**src/rtl/risc_pkg.sv**
```systemverilog
`default_nettype none
// +------------------------------------------------------------------+
// | risc_pkg : shared operation and state encodings for the core     |
// | rev 1.1                                                          |
// +------------------------------------------------------------------+
package risc_pkg;

  typedef enum logic [3:0] {
    ALU_ADD  = 4'd0,
    ALU_SUB  = 4'd1,
    ALU_SLL  = 4'd2,
    ALU_SRL  = 4'd3,
    ALU_SRA  = 4'd4,
    ALU_OR   = 4'd5,
    ALU_AND  = 4'd6,
    ALU_XOR  = 4'd7,
    ALU_SLTU = 4'd8,
    ALU_SLT  = 4'd9
  } alu_op_t;

  typedef enum logic [4:0] {
    OP_ADD    = 5'd0,
    OP_SUB    = 5'd1,
    OP_SLL    = 5'd2,
    OP_SRL    = 5'd3,
    OP_SRA    = 5'd4,
    OP_OR     = 5'd5,
    OP_AND    = 5'd6,
    OP_XOR    = 5'd7,
    OP_SLTU   = 5'd8,
    OP_SLT    = 5'd9,
    OP_MUL    = 5'd10,
    OP_MULH   = 5'd11,
    OP_MULHSU = 5'd12,
    OP_MULHU  = 5'd13,
    OP_DIV    = 5'd14,
    OP_DIVU   = 5'd15,
    OP_REM    = 5'd16,
    OP_REMU   = 5'd17
  } exec_op_t;

  typedef enum logic [1:0] {
    ST_IDLE = 2'd0,
    ST_DIV  = 2'd1,
    ST_HOLD = 2'd2
  } exec_state_t;

  function automatic logic is_div_op(input exec_op_t op);
    return (op == OP_DIV) || (op == OP_DIVU) || (op == OP_REM) || (op == OP_REMU);
  endfunction

endpackage
`default_nettype wire

```
**src/rtl/div_iter.sv**
```systemverilog
`default_nettype none
// +------------------------------------------------------------------+
// | div_iter : unsigned restoring divider, one quotient bit per clk   |
// | rev 1.0                                                          |
// +------------------------------------------------------------------+
module div_iter #(
  parameter int XLEN = 32
) (
  input  logic            clk,
  input  logic            rst_n,
  input  logic            start,
  input  logic            flush,
  input  logic [XLEN-1:0] dividend,
  input  logic [XLEN-1:0] divisor,
  output logic [XLEN-1:0] quotient,
  output logic [XLEN-1:0] remainder,
  output logic            done
);

  localparam int CNT_W = $clog2(XLEN + 1);

  logic [CNT_W-1:0] r_count;
  logic             r_active;
  logic [XLEN-1:0]  r_quo;
  logic [XLEN-1:0]  r_rem;
  logic [XLEN-1:0]  r_dvs;
  logic [XLEN:0]    w_shift;
  logic [XLEN:0]    w_diff;

  // Dividend bits shift out of r_quo into the partial remainder while
  // quotient bits shift in from the bottom.
  assign w_shift   = {r_rem, r_quo[XLEN-1]};
  assign w_diff    = w_shift - {1'b0, r_dvs};
  assign done      = r_active && (r_count == '0);
  assign quotient  = r_quo;
  assign remainder = r_rem;

  always_ff @(posedge clk or negedge rst_n) begin
    if (!rst_n) begin
      r_count  <= '0;
      r_active <= 1'b0;
      r_quo    <= '0;
      r_rem    <= '0;
      r_dvs    <= '0;
    end else if (flush) begin
      r_count  <= '0;
      r_active <= 1'b0;
      r_quo    <= '0;
      r_rem    <= '0;
    end else if (start) begin
      r_count  <= CNT_W'(XLEN);
      r_active <= 1'b1;
      r_quo    <= dividend;
      r_rem    <= '0;
      r_dvs    <= divisor;
    end else if (r_active && (r_count != '0)) begin
      r_rem   <= w_diff[XLEN] ? w_shift[XLEN-1:0] : w_diff[XLEN-1:0];
      r_quo   <= {r_quo[XLEN-2:0], ~w_diff[XLEN]};
      r_count <= r_count - CNT_W'(1);
    end else if (done) begin
      r_active <= 1'b0;
    end
  end

endmodule
`default_nettype wire

```
**src/rtl/exec_unit.sv**
```systemverilog
`default_nettype none
// +------------------------------------------------------------------+
// | exec_unit : RV32I ALU + M-extension execute stage, valid/ready    |
// | rev 2.0                                                          |
// +------------------------------------------------------------------+
module exec_unit
  import risc_pkg::*;
#(
  parameter  int XLEN    = 32,
  localparam int SHAMT_W = $clog2(XLEN)
) (
  input  logic            clk,
  input  logic            rst_n,
  input  logic            flush,
  input  logic            in_valid,
  output logic            in_ready,
  input  exec_op_t        op,
  input  logic [XLEN-1:0] a,
  input  logic [XLEN-1:0] b,
  output logic            out_valid,
  input  logic            out_ready,
  output logic [XLEN-1:0] result,
  output logic            busy
);

  localparam logic [XLEN-1:0] c_int_min = {1'b1, {(XLEN-1){1'b0}}};

  exec_state_t       r_state;
  logic [XLEN-1:0]   r_result;
  logic              r_out_valid;
  logic              r_neg_q;
  logic              r_neg_r;
  logic              r_want_rem;

  logic              w_accept;
  logic              w_signed_div;
  logic              w_b_zero;
  logic              w_ovf;
  logic              w_long_div;
  logic              w_div_done;
  logic [SHAMT_W-1:0] w_shamt;
  logic [XLEN-1:0]   w_fast;
  logic [XLEN-1:0]   w_div_a;
  logic [XLEN-1:0]   w_div_b;
  logic [XLEN-1:0]   w_quo;
  logic [XLEN-1:0]   w_rem;
  logic [XLEN-1:0]   w_div_result;
  logic [2*XLEN-1:0] w_mul_a;
  logic [2*XLEN-1:0] w_mul_b;
  logic [2*XLEN-1:0] w_prod;

  assign in_ready  = (r_state == ST_IDLE) || ((r_state == ST_HOLD) && out_ready);
  assign w_accept  = in_valid && in_ready && !flush;
  assign out_valid = r_out_valid;
  assign result    = r_result;
  assign busy      = (r_state == ST_DIV) && !w_div_done;

  assign w_signed_div = (op == OP_DIV) || (op == OP_REM);
  assign w_b_zero     = (b == '0);
  assign w_ovf        = w_signed_div && (a == c_int_min) && (b == '1);
  assign w_long_div   = is_div_op(op) && !w_b_zero && !w_ovf;
  assign w_div_a      = (w_signed_div && a[XLEN-1]) ? -a : a;
  assign w_div_b      = (w_signed_div && b[XLEN-1]) ? -b : b;
  assign w_shamt      = b[SHAMT_W-1:0];

  // Operands are extended to 2*XLEN so one modular product serves every
  // signedness combination.
  assign w_mul_a = {{XLEN{a[XLEN-1] && ((op == OP_MULH) || (op == OP_MULHSU))}}, a};
  assign w_mul_b = {{XLEN{b[XLEN-1] && (op == OP_MULH)}}, b};
  assign w_prod  = w_mul_a * w_mul_b;

  always_comb begin
    w_fast = '0;
    case (op)
      OP_ADD:    w_fast = a + b;
      OP_SUB:    w_fast = a - b;
      OP_SLL:    w_fast = a << w_shamt;
      OP_SRL:    w_fast = a >> w_shamt;
      OP_SRA:    w_fast = $signed(a) >>> w_shamt;
      OP_OR:     w_fast = a | b;
      OP_AND:    w_fast = a & b;
      OP_XOR:    w_fast = a ^ b;
      OP_SLTU:   w_fast = {{(XLEN-1){1'b0}}, (a < b)};
      OP_SLT:    w_fast = {{(XLEN-1){1'b0}}, ($signed(a) < $signed(b))};
      OP_MUL:    w_fast = w_prod[XLEN-1:0];
      OP_MULH,
      OP_MULHSU,
      OP_MULHU:  w_fast = w_prod[2*XLEN-1:XLEN];
      // Only the divide-by-zero and signed-overflow cases resolve here.
      OP_DIV,
      OP_DIVU:   w_fast = w_b_zero ? '1 : a;
      OP_REM,
      OP_REMU:   w_fast = w_b_zero ? a : '0;
      default:   w_fast = '0;
    endcase
  end

  assign w_div_result = r_want_rem ? (r_neg_r ? -w_rem : w_rem)
                                   : (r_neg_q ? -w_quo : w_quo);

  div_iter #(
    .XLEN (XLEN)
  ) u_div_iter (
    .clk       (clk),
    .rst_n     (rst_n),
    .start     (w_accept && w_long_div),
    .flush     (flush),
    .dividend  (w_div_a),
    .divisor   (w_div_b),
    .quotient  (w_quo),
    .remainder (w_rem),
    .done      (w_div_done)
  );

  always_ff @(posedge clk or negedge rst_n) begin
    if (!rst_n) begin
      r_state     <= ST_IDLE;
      r_result    <= '0;
      r_out_valid <= 1'b0;
      r_neg_q     <= 1'b0;
      r_neg_r     <= 1'b0;
      r_want_rem  <= 1'b0;
    end else if (flush) begin
      r_state     <= ST_IDLE;
      r_out_valid <= 1'b0;
    end else begin
      case (r_state)
        ST_DIV: begin
          if (w_div_done) begin
            r_result    <= w_div_result;
            r_out_valid <= 1'b1;
            r_state     <= ST_HOLD;
          end
        end
        ST_IDLE, ST_HOLD: begin
          if ((r_state == ST_HOLD) && out_ready) begin
            r_out_valid <= 1'b0;
            r_state     <= ST_IDLE;
          end
          if (w_accept) begin
            r_neg_q    <= w_signed_div && (a[XLEN-1] ^ b[XLEN-1]);
            r_neg_r    <= w_signed_div && a[XLEN-1];
            r_want_rem <= (op == OP_REM) || (op == OP_REMU);
            if (w_long_div) begin
              r_out_valid <= 1'b0;
              r_state     <= ST_DIV;
            end else begin
              r_result    <= w_fast;
              r_out_valid <= 1'b1;
              r_state     <= ST_HOLD;
            end
          end
        end
        default: begin
          r_out_valid <= 1'b0;
          r_state     <= ST_IDLE;
        end
      endcase
    end
  end

endmodule
`default_nettype wire

```
**config.mk**
```make
export PLATFORM = ihp-sg13g2
export DESIGN_NAME = exec_unit
export DESIGN_NICKNAME = d
export VERILOG_FILES = /design/src/rtl/risc_pkg.sv /design/src/rtl/div_iter.sv /design/src/rtl/exec_unit.sv
export SDC_FILE = /design/constraint.sdc
export NUM_CORES = 2
export LEC_CHECK = 0
export BUFFER_PORTS_ARGS = -buffer_cell sg13g2_buf_2
export CORE_MARGIN = 22
export CORE_UTILIZATION = 60
export CTS_CLUSTER_SIZE = 8
export DETAILED_ROUTE_END_ITERATION = 8
export PLACE_DENSITY = 0.78
export SLEW_MARGIN = 20
export SYNTH_ARGS = -nofsm -noshare
export SYNTH_HDL_FRONTEND = slang
export SYNTH_SLANG_ARGS = --single-unit
```
**constraint.sdc**
```tcl
create_clock -name clk -period 9.9 [get_ports clk]
set_clock_uncertainty 0.1 [all_clocks]
set_input_delay 0.99 -clock clk [delete_from_list [all_inputs] [get_ports clk]]
set_output_delay 0.99 -clock clk [all_outputs]
set_load 0.01 [all_outputs]
```
**ihp-sg13g2_excerpts/config.mk**
```make
# Some lines of ihp-sg13g2/config.mk
# A value set with ?= is a default, which the design's own settings replace.
export DONT_USE_CELLS += \
sg13g2_lgcp_1 \
sg13g2_sighold \
sg13g2_slgcp_1 \
sg13g2_dfrbp_2
export IO_PLACER_V ?= Metal2
export IO_PLACER_H ?= Metal3
export MIN_ROUTING_LAYER    ?= Metal2
export MAX_ROUTING_LAYER    ?= Metal5
```
**ihp-sg13g2_excerpts/tech.lef**
```lef
# Some lines of ihp-sg13g2/lef/sg13g2_tech.lef
LAYER Metal1
  TYPE ROUTING ;
  DIRECTION HORIZONTAL ;
  PITCH 0.42 ;
  WIDTH 0.16 ;
END Metal1
LAYER Metal2
  TYPE ROUTING ;
  DIRECTION VERTICAL ;
  PITCH 0.48 ;
  WIDTH 0.20 ;
END Metal2
LAYER Metal3
  TYPE ROUTING ;
  DIRECTION HORIZONTAL ;
  PITCH 0.42 ;
  WIDTH 0.20 ;
END Metal3
LAYER Metal4
  TYPE ROUTING ;
  DIRECTION VERTICAL ;
  PITCH 0.48 ;
  WIDTH 0.20 ;
END Metal4
LAYER Metal5
  TYPE ROUTING ;
  DIRECTION HORIZONTAL ;
  PITCH 0.42 ;
  WIDTH 0.20 ;
END Metal5
# Some lines of ihp-sg13g2/lef/sg13g2_stdcell.lef
SITE CoreSite
  CLASS CORE ;
  SIZE 0.48 BY 3.78 ;
END CoreSite
```
**ihp-sg13g2_excerpts/setRC.tcl**
```tcl
# Some lines of ihp-sg13g2/setRC.tcl
# kohm/um and pF/um, for estimates until the routed wires are extracted.
set_layer_rc -layer Metal2 -resistance 2.53519E-03 -capacitance 1.69121E-04
set_layer_rc -layer Metal3 -resistance 1.54329E-03 -capacitance 1.82832E-04
set_layer_rc -layer Metal4 -resistance 6.31424E-04 -capacitance 1.66454E-04
set_layer_rc -layer Metal5 -resistance 6.84051E-04 -capacitance 8.57431E-05
set_wire_rc -signal -resistance 2.07259E-03 -capacitance 1.73072E-04
set_wire_rc -clock -resistance 2.48603E-03 -capacitance 1.44812E-04
```
**ihp-sg13g2_excerpts/cells.lib**
```liberty
/* An excerpt, not the whole library; the values are those that the flow read. It holds, for a
   selection of cell families, the type with the most instances after synthesis. Some cells of the
   worst setup path after synthesis are included. Some of that path's arcs have their delay table,
   with only the index points near the path's slews and loads. Of an arc's conditions, only those
   that set its delay on the path are kept. Other cells, attributes and tables are omitted. */
/* ihp-sg13g2/lib/sg13g2_stdcell_typ_1p20V_25C.lib */
library (sg13g2_stdcell_typ_1p20V_25C) {
  delay_model : table_lookup;
  capacitive_load_unit (1,pf);
  leakage_power_unit : "1pW";
  time_unit : "1ns";
  voltage_unit : "1V";
  input_threshold_pct_fall : 50;
  input_threshold_pct_rise : 50;
  nom_temperature : 25;
  nom_voltage : 1.2;
  output_threshold_pct_fall : 50;
  output_threshold_pct_rise : 50;
  slew_lower_threshold_pct_fall : 20;
  slew_lower_threshold_pct_rise : 20;
  slew_upper_threshold_pct_fall : 80;
  slew_upper_threshold_pct_rise : 80;
  operating_conditions (sg13g2_stdcell_typ_1p20V_25C) {
    process : 1;
    temperature : 25;
    voltage : 1.2;
  }
  lu_table_template (TIMING_DELAY_7x7ds1) {
    variable_1 : input_net_transition;
    variable_2 : total_output_net_capacitance;
  }
  cell (sg13g2_a21o_1) {
    area : 12.7008;
    pin (X) {
      direction : "output";
      function : "((A1*A2)+B1)";
      timing () {
        related_pin : "A2";
        timing_sense : positive_unate;
        timing_type : combinational;
        when : "!B1";
        cell_fall (TIMING_DELAY_7x7ds1) {
          index_1 ("0.0186, 0.0966");
          index_2 ("0.001, 0.0234, 0.039");
          values ( \
            "0.100553, 0.165033, 0.201213", \
            "0.131804, 0.196942, 0.23306" \
          );
        }
      }
    }
    pin (A1) {
      direction : "input";
      capacitance : 0.00271758;
    }
    pin (A2) {
      direction : "input";
      capacitance : 0.00280734;
    }
    pin (B1) {
      direction : "input";
      capacitance : 0.00263163;
    }
  }
  cell (sg13g2_buf_1) {
    area : 7.2576;
    cell_leakage_power : 110.317;
    pin (X) {
      direction : "output";
      function : "A";
    }
    pin (A) {
      direction : "input";
      capacitance : 0.00226339;
    }
  }
  cell (sg13g2_buf_4) {
    area : 14.5152;
    pin (X) {
      direction : "output";
      function : "A";
      timing () {
        related_pin : "A";
        timing_sense : positive_unate;
        timing_type : combinational;
        cell_fall (TIMING_DELAY_7x7ds1) {
          index_1 ("0.0186, 0.0966, 0.174");
          index_2 ("0.001, 0.0936");
          values ( \
            "0.0624446, 0.126646", \
            "0.0998451, 0.165055", \
            "0.124525, 0.191821" \
          );
        }
      }
    }
    pin (A) {
      direction : "input";
      capacitance : 0.00370215;
    }
  }
  cell (sg13g2_nand2_1) {
    area : 7.2576;
    cell_leakage_power : 81.2456;
    pin (Y) {
      direction : "output";
      function : "!(A*B)";
    }
    pin (A) {
      direction : "input";
      capacitance : 0.00288593;
    }
    pin (B) {
      direction : "input";
      capacitance : 0.00297812;
    }
  }
  cell (sg13g2_nand3_1) {
    area : 9.072;
    pin (Y) {
      direction : "output";
      function : "!(A*B*C)";
      timing () {
        related_pin : "C";
        timing_sense : negative_unate;
        timing_type : combinational;
        cell_fall (TIMING_DELAY_7x7ds1) {
          index_1 ("0.0186, 0.0966, 0.174");
          index_2 ("0.001, 0.0234, 0.039");
          values ( \
            "0.0571511, 0.192513, 0.285443", \
            "0.0828929, 0.223763, 0.317191", \
            "0.099889, 0.250183, 0.344842" \
          );
        }
      }
    }
    pin (A) {
      direction : "input";
      capacitance : 0.00287977;
    }
    pin (B) {
      direction : "input";
      capacitance : 0.00300949;
    }
    pin (C) {
      direction : "input";
      capacitance : 0.00297917;
    }
  }
  cell (sg13g2_o21ai_1) {
    area : 9.072;
    cell_leakage_power : 126.64;
    pin (Y) {
      direction : "output";
      function : "!((A1+A2)*B1)";
      timing () {
        related_pin : "A2";
        timing_sense : negative_unate;
        timing_type : combinational;
        cell_rise (TIMING_DELAY_7x7ds1) {
          index_1 ("0.0186, 0.0966, 0.174");
          index_2 ("0.001, 0.0234, 0.039");
          values ( \
            "0.0584838, 0.216364, 0.323736", \
            "0.0878974, 0.251992, 0.359716", \
            "0.108542, 0.286795, 0.394957" \
          );
        }
      }
    }
    pin (A1) {
      direction : "input";
      capacitance : 0.00337155;
    }
    pin (A2) {
      direction : "input";
      capacitance : 0.0033406;
    }
    pin (B1) {
      direction : "input";
      capacitance : 0.00320963;
    }
  }
  cell (sg13g2_xnor2_1) {
    area : 14.5152;
    cell_leakage_power : 194.767;
    pin (Y) {
      direction : "output";
      function : "!(A^B)";
    }
    pin (A) {
      direction : "input";
      capacitance : 0.00562179;
    }
    pin (B) {
      direction : "input";
      capacitance : 0.00508831;
    }
  }
}
```
======== After elaboration in Yosys (flattened, before gate mapping) ========
Cells that the tools add are included.
word-level totals
  output and inout port bits .............. 35
  word-level logic and storage cells ...... 140
  bits of input ports ..................... 74
  RAM bits ................................ 0
  register bits ........................... 141
  memories ................................ 0
  bits in latches ......................... 0
  ROM bits ................................ 0
cells by class
  $mul .................................... 1
  magnitude comparators ................... 2
  muxes and demuxes ....................... 38
  divide/modulo/power cells ............... 0
  reductions and logical operators ........ 44
  shift operators ......................... 3
  equality and inequality tests ........... 27
  add/subtract/negate cells ............... 8
  bitwise gates (word level) .............. 6
operators with widths
  kind                                                 count
  two-way mux 32 bit                                   17
  one-hot mux 32 bit (14 select lines)                 1
  negation 32 bit                                      4
  equality test 32 bit, second input constant          2
  < comparator 32 bit                                  2
  multiplier 33 x 33 -> 64 bit                         1
  one-hot mux 32 bit (2 select lines)                  1
  equality test 5 x 4 -> 1 bit, second input constant  8
  subtractor 33 x 32 -> 33 bit                         1
  adder 32 bit                                         1
  AND 32 bit                                           1
  zero test 32 bit                                     1
  bitwise OR 32 bit                                    1
  left shift 32 x 5 -> 32 bit                          1
  right shift 32 x 5 -> 32 bit                         1
  >>> shifter 32 x 5 -> 32 bit                         1
  subtractor 32 bit                                    1
  XOR 32 bit                                           1
  equality test 5 x 3 -> 1 bit, second input constant  4
  two-way mux 6 bit                                    3
  logical AND 1 bit                                    16
  equality test 5 x 2 -> 1 bit, second input constant  2
  equality test 5 bit, second input constant           2
  two-way mux 2 bit                                    5
  other kinds (26)                                     51

======== Longest topological paths before layout ========
  depth in word-level cells ............... 10
  mapped depth ............................ 52
  depth with buffers taken out ............ 36

======== Hierarchy ========
A second synthesis with hierarchy kept.
unflattened totals
  cells, all modules ...................... 12972
  area total of the unflattened synthesis .. 140385.6 um^2
by module, submodules not included
  module     area an instance (um^2)  cells each  instances
  exec_unit  128484.5                 12157       1
  div_iter   11901.2                  815         1

======== Worst setup path before layout ========
Ideal clock, no wire load.
  path kind ............................... in2reg
  from .................................... input port op[4]
  to ...................................... register r_result[27], in the netlist result[27]
  library setup time ...................... 0.123 ns
  arrival ................................. 5.982 ns
  slack ................................... 3.695 ns
  stages .................................. 47
  cell sequence ........................... buf_8 nand3b_1 buf_4 buf_8 nor3_2 mux2_2 xnor2_1 a221oi_1 nor4_1 or4_1 buf_2 o21ai_1 nand2_1 buf_4 a221oi_1 and4_1 and4_1 buf_1 (+11 left out) buf_2 o21ai_1 a221oi_1 o21ai_1 a21oi_2 o21ai_1 nand3_1 and2_1 buf_4 a21o_1 a221oi_1 buf_2 nor2_2 o21ai_1 buf_2 xor2_1 a221oi_1 nor2_2
between the ends
  longest elaborated chain between the ends .. 8
  elaborated cells on any way between the ends .. 40
RTL lines
  what                                                                        line                                               text
  from (decl)                                                                 exec_unit.sv:17                                    input exec_op_t op,
  equality test 5 x 4 -> 1 bit (tied with other cells)                        exec_unit.sv:68, exec_unit.sv:69, exec_unit.sv:74
  logical OR 1 bit (on tied branches)                                         exec_unit.sv:68, exec_unit.sv:58, risc_pkg.sv:49
  logical AND 1 bit (tied with other cells)                                   exec_unit.sv:68                                    assign w_mul_a = {{XLEN{a[XLEN-1] && ((op == OP_MULH) || (op == OP_MULHSU))}}, a};
  multiplier 33 x 33 -> 64 bit (tied with other cells)                        exec_unit.sv:70                                    assign w_prod = w_mul_a * w_mul_b;
  one-hot mux 32 bit (14 select lines) (tied with other cells)                exec_unit.sv:74                                    case (op)
  two-way mux 32 bit or logical AND 1 bit (tied branches)                     exec_unit.sv:144, exec_unit.sv:61
  two-way mux 32 bit or inequality test 2 bit (tied branches)                 --
  one-hot mux 32 bit (2 select lines) or AND reduction 5 bit (tied branches)  --
  to (signal assigned)                                                        exec_unit.sv:130                                   r_result <= w_div_result;
  to (signal assigned)                                                        exec_unit.sv:148                                   r_result <= w_fast;
  to (decl)                                                                   exec_unit.sv:29                                    logic [XLEN-1:0] r_result;
Several ways; a longest one is shown, not always the timed one. The select of a mux whose other input is x is not followed.
A chain may end at the register's enable or synchronous reset.

======== Worst setup path in the final report ========
  from .................................... input port a[1]
  to ...................................... register r_result[27], in the netlist result[27]
between the ends
  longest elaborated chain between the ends .. 7
  elaborated cells on any way between the ends .. 17
RTL lines
  what                                                                                  line             text
  from (decl)                                                                           exec_unit.sv:18  input logic [XLEN-1:0] a,
  parallel branches: the longest is 7 deep, another holds multiplier 33 x 33 -> 64 bit  --
Parallel ways; which one is timed is not known. The select of a mux whose other input is x is not followed.

======== Use of the excerpt's cells after synthesis ========
instances and area
  cell              count  total area (um^2)
  nand2_1           2008   14573.3
  xnor2_1           1794   26040.3
  o21ai_1           1369   12419.6
  buf_1             1117   8106.7
  a21o_1            309    3924.5
  nand3_1           262    2376.9
  buf_4             191    2772.4
  other types (31)  5759   66067.9
  total             12809  136281.5

======== Cell delays on the worst setup path before layout ========
Ideal clock, no wire load.
launch
  path kind ............................... in2reg
  arrival at the input port ............... 0.9900 ns
arcs
  cell            pins    edges       slew at the input (ns)  fanout  output load (pF)  arc delay (ns)
  buf_8           A->X    fall->fall  0.0000                  9       0.0246            0.0624
  nand3b_1        A_N->Y  fall->fall  0.0242                  1       0.0036            0.0941
  buf_4           A->X    fall->fall  0.0578                  3       0.0130            0.0896
  buf_8           A->X    fall->fall  0.0265                  10      0.0362            0.0792
  nor3_2          C->Y    fall->rise  0.0293                  3       0.0133            0.1053
  mux2_2          S->X    rise->fall  0.1200                  3       0.0130            0.2204
  xnor2_1         B->Y    fall->fall  0.0516                  2       0.0058            0.1053
  a221oi_1        A2->Y   fall->rise  0.0570                  3       0.0083            0.1991
  nor4_1          D->Y    rise->fall  0.1728                  2       0.0055            0.0832
  or4_1           B->X    fall->fall  0.0567                  1       0.0026            0.2004
  buf_2           A->X    fall->fall  0.0409                  6       0.0170            0.0930
  o21ai_1         A1->Y   fall->rise  0.0394                  3       0.0087            0.1289
  (+23 left out)  --      --          --                      --      --                --
  nand3_1         C->Y    rise->fall  0.1004                  2       0.0056            0.1126
  and2_1          A->X    fall->fall  0.0831                  1       0.0036            0.0906
  buf_4           A->X    fall->fall  0.0246                  3       0.0087            0.0706
  a21o_1          A2->X   fall->fall  0.0222                  2       0.0060            0.1163
  a221oi_1        B2->Y   fall->rise  0.0362                  1       0.0027            0.1287
  buf_2           A->X    rise->rise  0.1039                  3       0.0152            0.1180
  nor2_2          B->Y    rise->fall  0.0456                  1       0.0032            0.0297
  o21ai_1         A2->Y   fall->rise  0.0224                  1       0.0027            0.0717
  buf_2           A->X    rise->rise  0.0652                  3       0.0122            0.0958
  xor2_1          B->X    rise->fall  0.0385                  1       0.0029            0.0550
  a221oi_1        B1->Y   fall->rise  0.0482                  1       0.0058            0.1484
  nor2_2          A->Y    rise->fall  0.1423                  1       0.0014            0.0582
end of the path
  arrival ................................. 5.9819 ns
  required time ........................... 9.6767 ns
  slack ................................... 3.6948 ns

==> qor_table.md <==
| Item | Value |
| --- | --- |
| CTS tree | built |
| Crit Path Class | in -> reg |
| Most frequent standard cell in the layout excluding fill and tap cells | nand2_1 |
| Combined area of the multi-input logic cells | 111300 µm² |
| Number of setup violations in the final report | 0 |
| Average detailed-routed wire length per instance | 30.08 µm |
| Maximum net fanout on the critical path | 8 |
| Total wirelength of the detailed-routed design | 368.1 mm |
| Synthesized-area fraction occupied by ao, oa, aoi and oai cells | 21.85% |
| Multiplexer area fraction after synthesis | 2.854% |
| Sum of negative setup slack | 0 ns |
| Num Clock Sinks | 140 |
| Total Metal3 wirelength after detailed routing | 156.9 mm |
| Ant diodes | 0 |
| Routed length on Metal2 | 151.0 mm |
| CP Capture Type | flop |
| Die Ht | 520.6 µm |
| Pins over their fanout limit | 1 |
| Largest stage delay, worst path | 0.42 ns |
| Total core area | 225000 µm² |
| Sequential Area | 6858 µm² |
| Boundary Pins | 109 |
| DIE WIDTH | 520.6 µm |
| Sort of element at the start of the critical path | input pin |
| F_max | 117.9 MHz |
| Most frequent cells in the layout | 2008 x nand2_1, 1794 x xnor2_1, 1369 x o21ai_1 |
| Minimum period implied by the final worst setup slack | 8.485 ns |
| Tap Count | 0 |
| Most common cell type on the critical path | o21ai_1 |
| Maximum number of pins on one net before global-route repair | 17 |
| Post-detailed-route count of antenna-violating nets | 0 |
| Quantity of hold-fixing buffers added after cts | 0 |
| Quantity of I/O buffers inserted on ports | 108 |
| Count of placed standard cells in the final layout, fillers left out | 12238 |
| Result of the run | complete, but fails checks |
| Wire length of the first global-routing pass | 544.4 mm |
| Worst Max-Slew Pin Slew | 0.9334 ns |
| Final period util | 85.71% |
| Root Driver | buf_16 |
| Max-cap violation count | 0 |
| Setup repair after global routing missed its margin | false |
| Dominant combinational cell family by area after synthesis | simple AND/OR/NAND/NOR gates |
| Reg2Reg Launch Point | u_div_iter.quotient[31]$_DFFE_PN0P_ |
| Total count of max-transition violations in the final report | 0 |
| Yosys synthesis warning count | 1 |
| # fillers | 13252 |
| Starting Density | 60.58% |
| Number of cells on the critical path | 40 |
| Hold path depth | 2 |
| H-tree level count | 5 |
| Synthesized instance count | 12809 |
| Synth Cell Area | 136300 µm² |
| Weighted congestion reported at the end of routability-driven placement | 0.7013 |
| Final worst-path setup slack | 1.415 ns |
| Buf/Inv on CP | 6 |
| Worst slack at placement | 1.405 ns |
| Average cell area after synthesis | 10.64 µm² |
| Signal arrival time at the worst endpoint | 8.56 ns |
| CTS max path bufs | 3 |
| CP Capture Point | result[27]$_DFFE_PN0P_ |
| Placed Cells | 12177 |
| Family with the most delay on the worst path | compound AO/OA/AOI/OAI gates |
| Worst path slowest cell | a221oi_1 |
| Area growth syn-to-layout | -4.600% |
| Worst R2R End | u_div_iter.remainder[24]$_DFFE_PN0P_ |
| Main area contributors after synthesis | xnor2_1 19%, nand2_1 11%, o21ai_1 9.1% |
| Antenna violations before repair | 2 |
| GRT Residual Overflow | 0 |
| Ys flop type | dfrbpq_1 |
| Detailed-router iteration count before antenna repair | 5 |
| Portion of synthesized cell area occupied by the leading cell type | 19.11% |
| Violations in the final reports | fanout limit |
| Hpwl dp | 315.8 mm |
| Sequential area share after synthesis | 5.033% |
| Total Routing Usage GR | 16.66% |
| Postcts setup bufs | 0 |
| Net count reported at finish | 12302 |
| Die outline area | 271000 µm² |
| Routed Metal4 length | 54.58 mm |
| XOR/XNOR Fraction of Synth Area | 25.62% |
| DR vias | 87749 |
| TritonCTS buffer count | 49 |
| Clock slew seen by the registers of the worst setup and hold paths | 0.02 ns |
| Average vias per placed instance | 7.170 |
| Data required time of the critical path | 9.97 ns |
| Count of standard-cell rows | 125 |
| Number of hold violations in the final report | 0 |
| Clock insertion delay at the later pin of the skew report | 0.29 ns |
| Launch point of the worst path | a[1] |
| Resize count post-CTS | 0 |
| Number of global-route vias before repair | 77690 |
| Library cell with the largest summed area after synthesis | xnor2_1 |
| Synth unique cells | 38 |
| Classification of the worst-slack hold path | reg -> reg |
| Net count after synthesis | 12883 |
| Fraction of layout cells with a size suffix above 1 | 1.610% |
| Number of register bits inferred by synthesis | 140 |
| Drt drc | 0 |
| Reg2Reg Depth | 38 |
| Post-synthesis share of cell area spent on and, or, nand and nor gates | 31.35% |
| Reg-to-reg setup timing slack | 3.80 ns |
| Detailed router's first-iteration violation count | 8157 |
| Normalized max-slew margin | 62.78% |
per-stage QoR:
stage | util [%] | instance area (µm²) | hold slack, ns
CTS | 57.79 | 130000 | 0.1944
finish | 57.79 | 130000 | 0.1975
floorplan | - | 136300 | 0.1624
global placement | 56.78 | 127700 | 0.1758
detailed placement | 56.78 | 127700 | 0.1890
global route | 57.79 | 130000 | 0.2109
cell type report:
class / instances / area share, %
Multi-Input combinational cell: 10676 / 85.61
Timing Repair Buffer: 1064 / 6.111
Sequential cell: 140 / 5.275
Clock buffer: 49 / 1.709
Inverter: 297 / 1.249
Clock inverter: 12 / 0.05024
layer usage:
metal	vias up	GRT usage, %	share of wire, %
Metal5	-	0.5582	1.5
Metal4	432	3.640	15
Metal1	41116	-	-
Metal2	39615	37.97	41
Metal3	6586	25.88	43
how the worst min path moves through the flow:
stage	to	from
4_1_cts	u_div_iter.r_count[5]$_DFFE_PN0P_	u_div_iter.r_count[5]$_DFFE_PN0P_
3_3_place_gp	u_div_iter.remainder[18]$_DFFE_PN0P_	u_div_iter.remainder[18]$_DFFE_PN0P_
2_1_floorplan	u_div_iter.remainder[18]$_DFFE_PN0P_	u_div_iter.remainder[18]$_DFFE_PN0P_
5_1_grt	u_div_iter.r_count[5]$_DFFE_PN0P_	u_div_iter.r_count[5]$_DFFE_PN0P_
6_report	u_div_iter.r_count[5]$_DFFE_PN0P_	u_div_iter.r_count[5]$_DFFE_PN0P_
3_5_place_dp	u_div_iter.r_count[5]$_DFFE_PN0P_	u_div_iter.r_count[5]$_DFFE_PN0P_
tightest hold or removal path: stages, from the launching register on:
cell and delay [ns]:
dfrbpq_1 0.17, nand2_1 0.04, a21oi_1 0.05
cells in the mapped netlist, types with 2 or more instances:
library cell  instances
a21o_1              309
xnor2_1            1794
nor2_2                3
o21ai_1            1369
nand4_1             293
nand3_1             262
nor2b_1             162
nor2_1              947
and3_1               73
a21oi_1             815
nand2_2               4
dfrbpq_1            140
nand3b_1             78
mux2_1              207
buf_2               243
nor4_2                2
a22oi_1             333
or3_1               105
mux4_1                3
a221oi_1            162
buf_4               191
nor4_1               52
or2_1               240
and2_1              303
nor3_2                6
nor3_1              221
a21oi_2               4
or4_1                30
nand2b_1            220
buf_8               145
xor2_1              611
inv_1               293
inv_2                 4
nand2_1            2008
buf_1              1117
and4_1               58
registers in the layout, summed over array words and instances, names as in the netlist:
register	count
result	32
r_state	2
r_neg_q	1
u_div_iter.remainder	32
u_div_iter.r_dvs	32
u_div_iter.r_active	1
r_neg_r	1
r_want_rem	1
u_div_iter.quotient	32
u_div_iter.r_count	6
logic make-up after synthesis:
kind of cell | Yosys count
compound gates | 2993
xor+xnor | 2405
buf+inv | 1993
flops | 140
mux | 211
simple gates | 5067
Power is left out: the tool's default activity adds up to more than one toggle a clock period on the data nets, which glitch-free logic cannot reach.
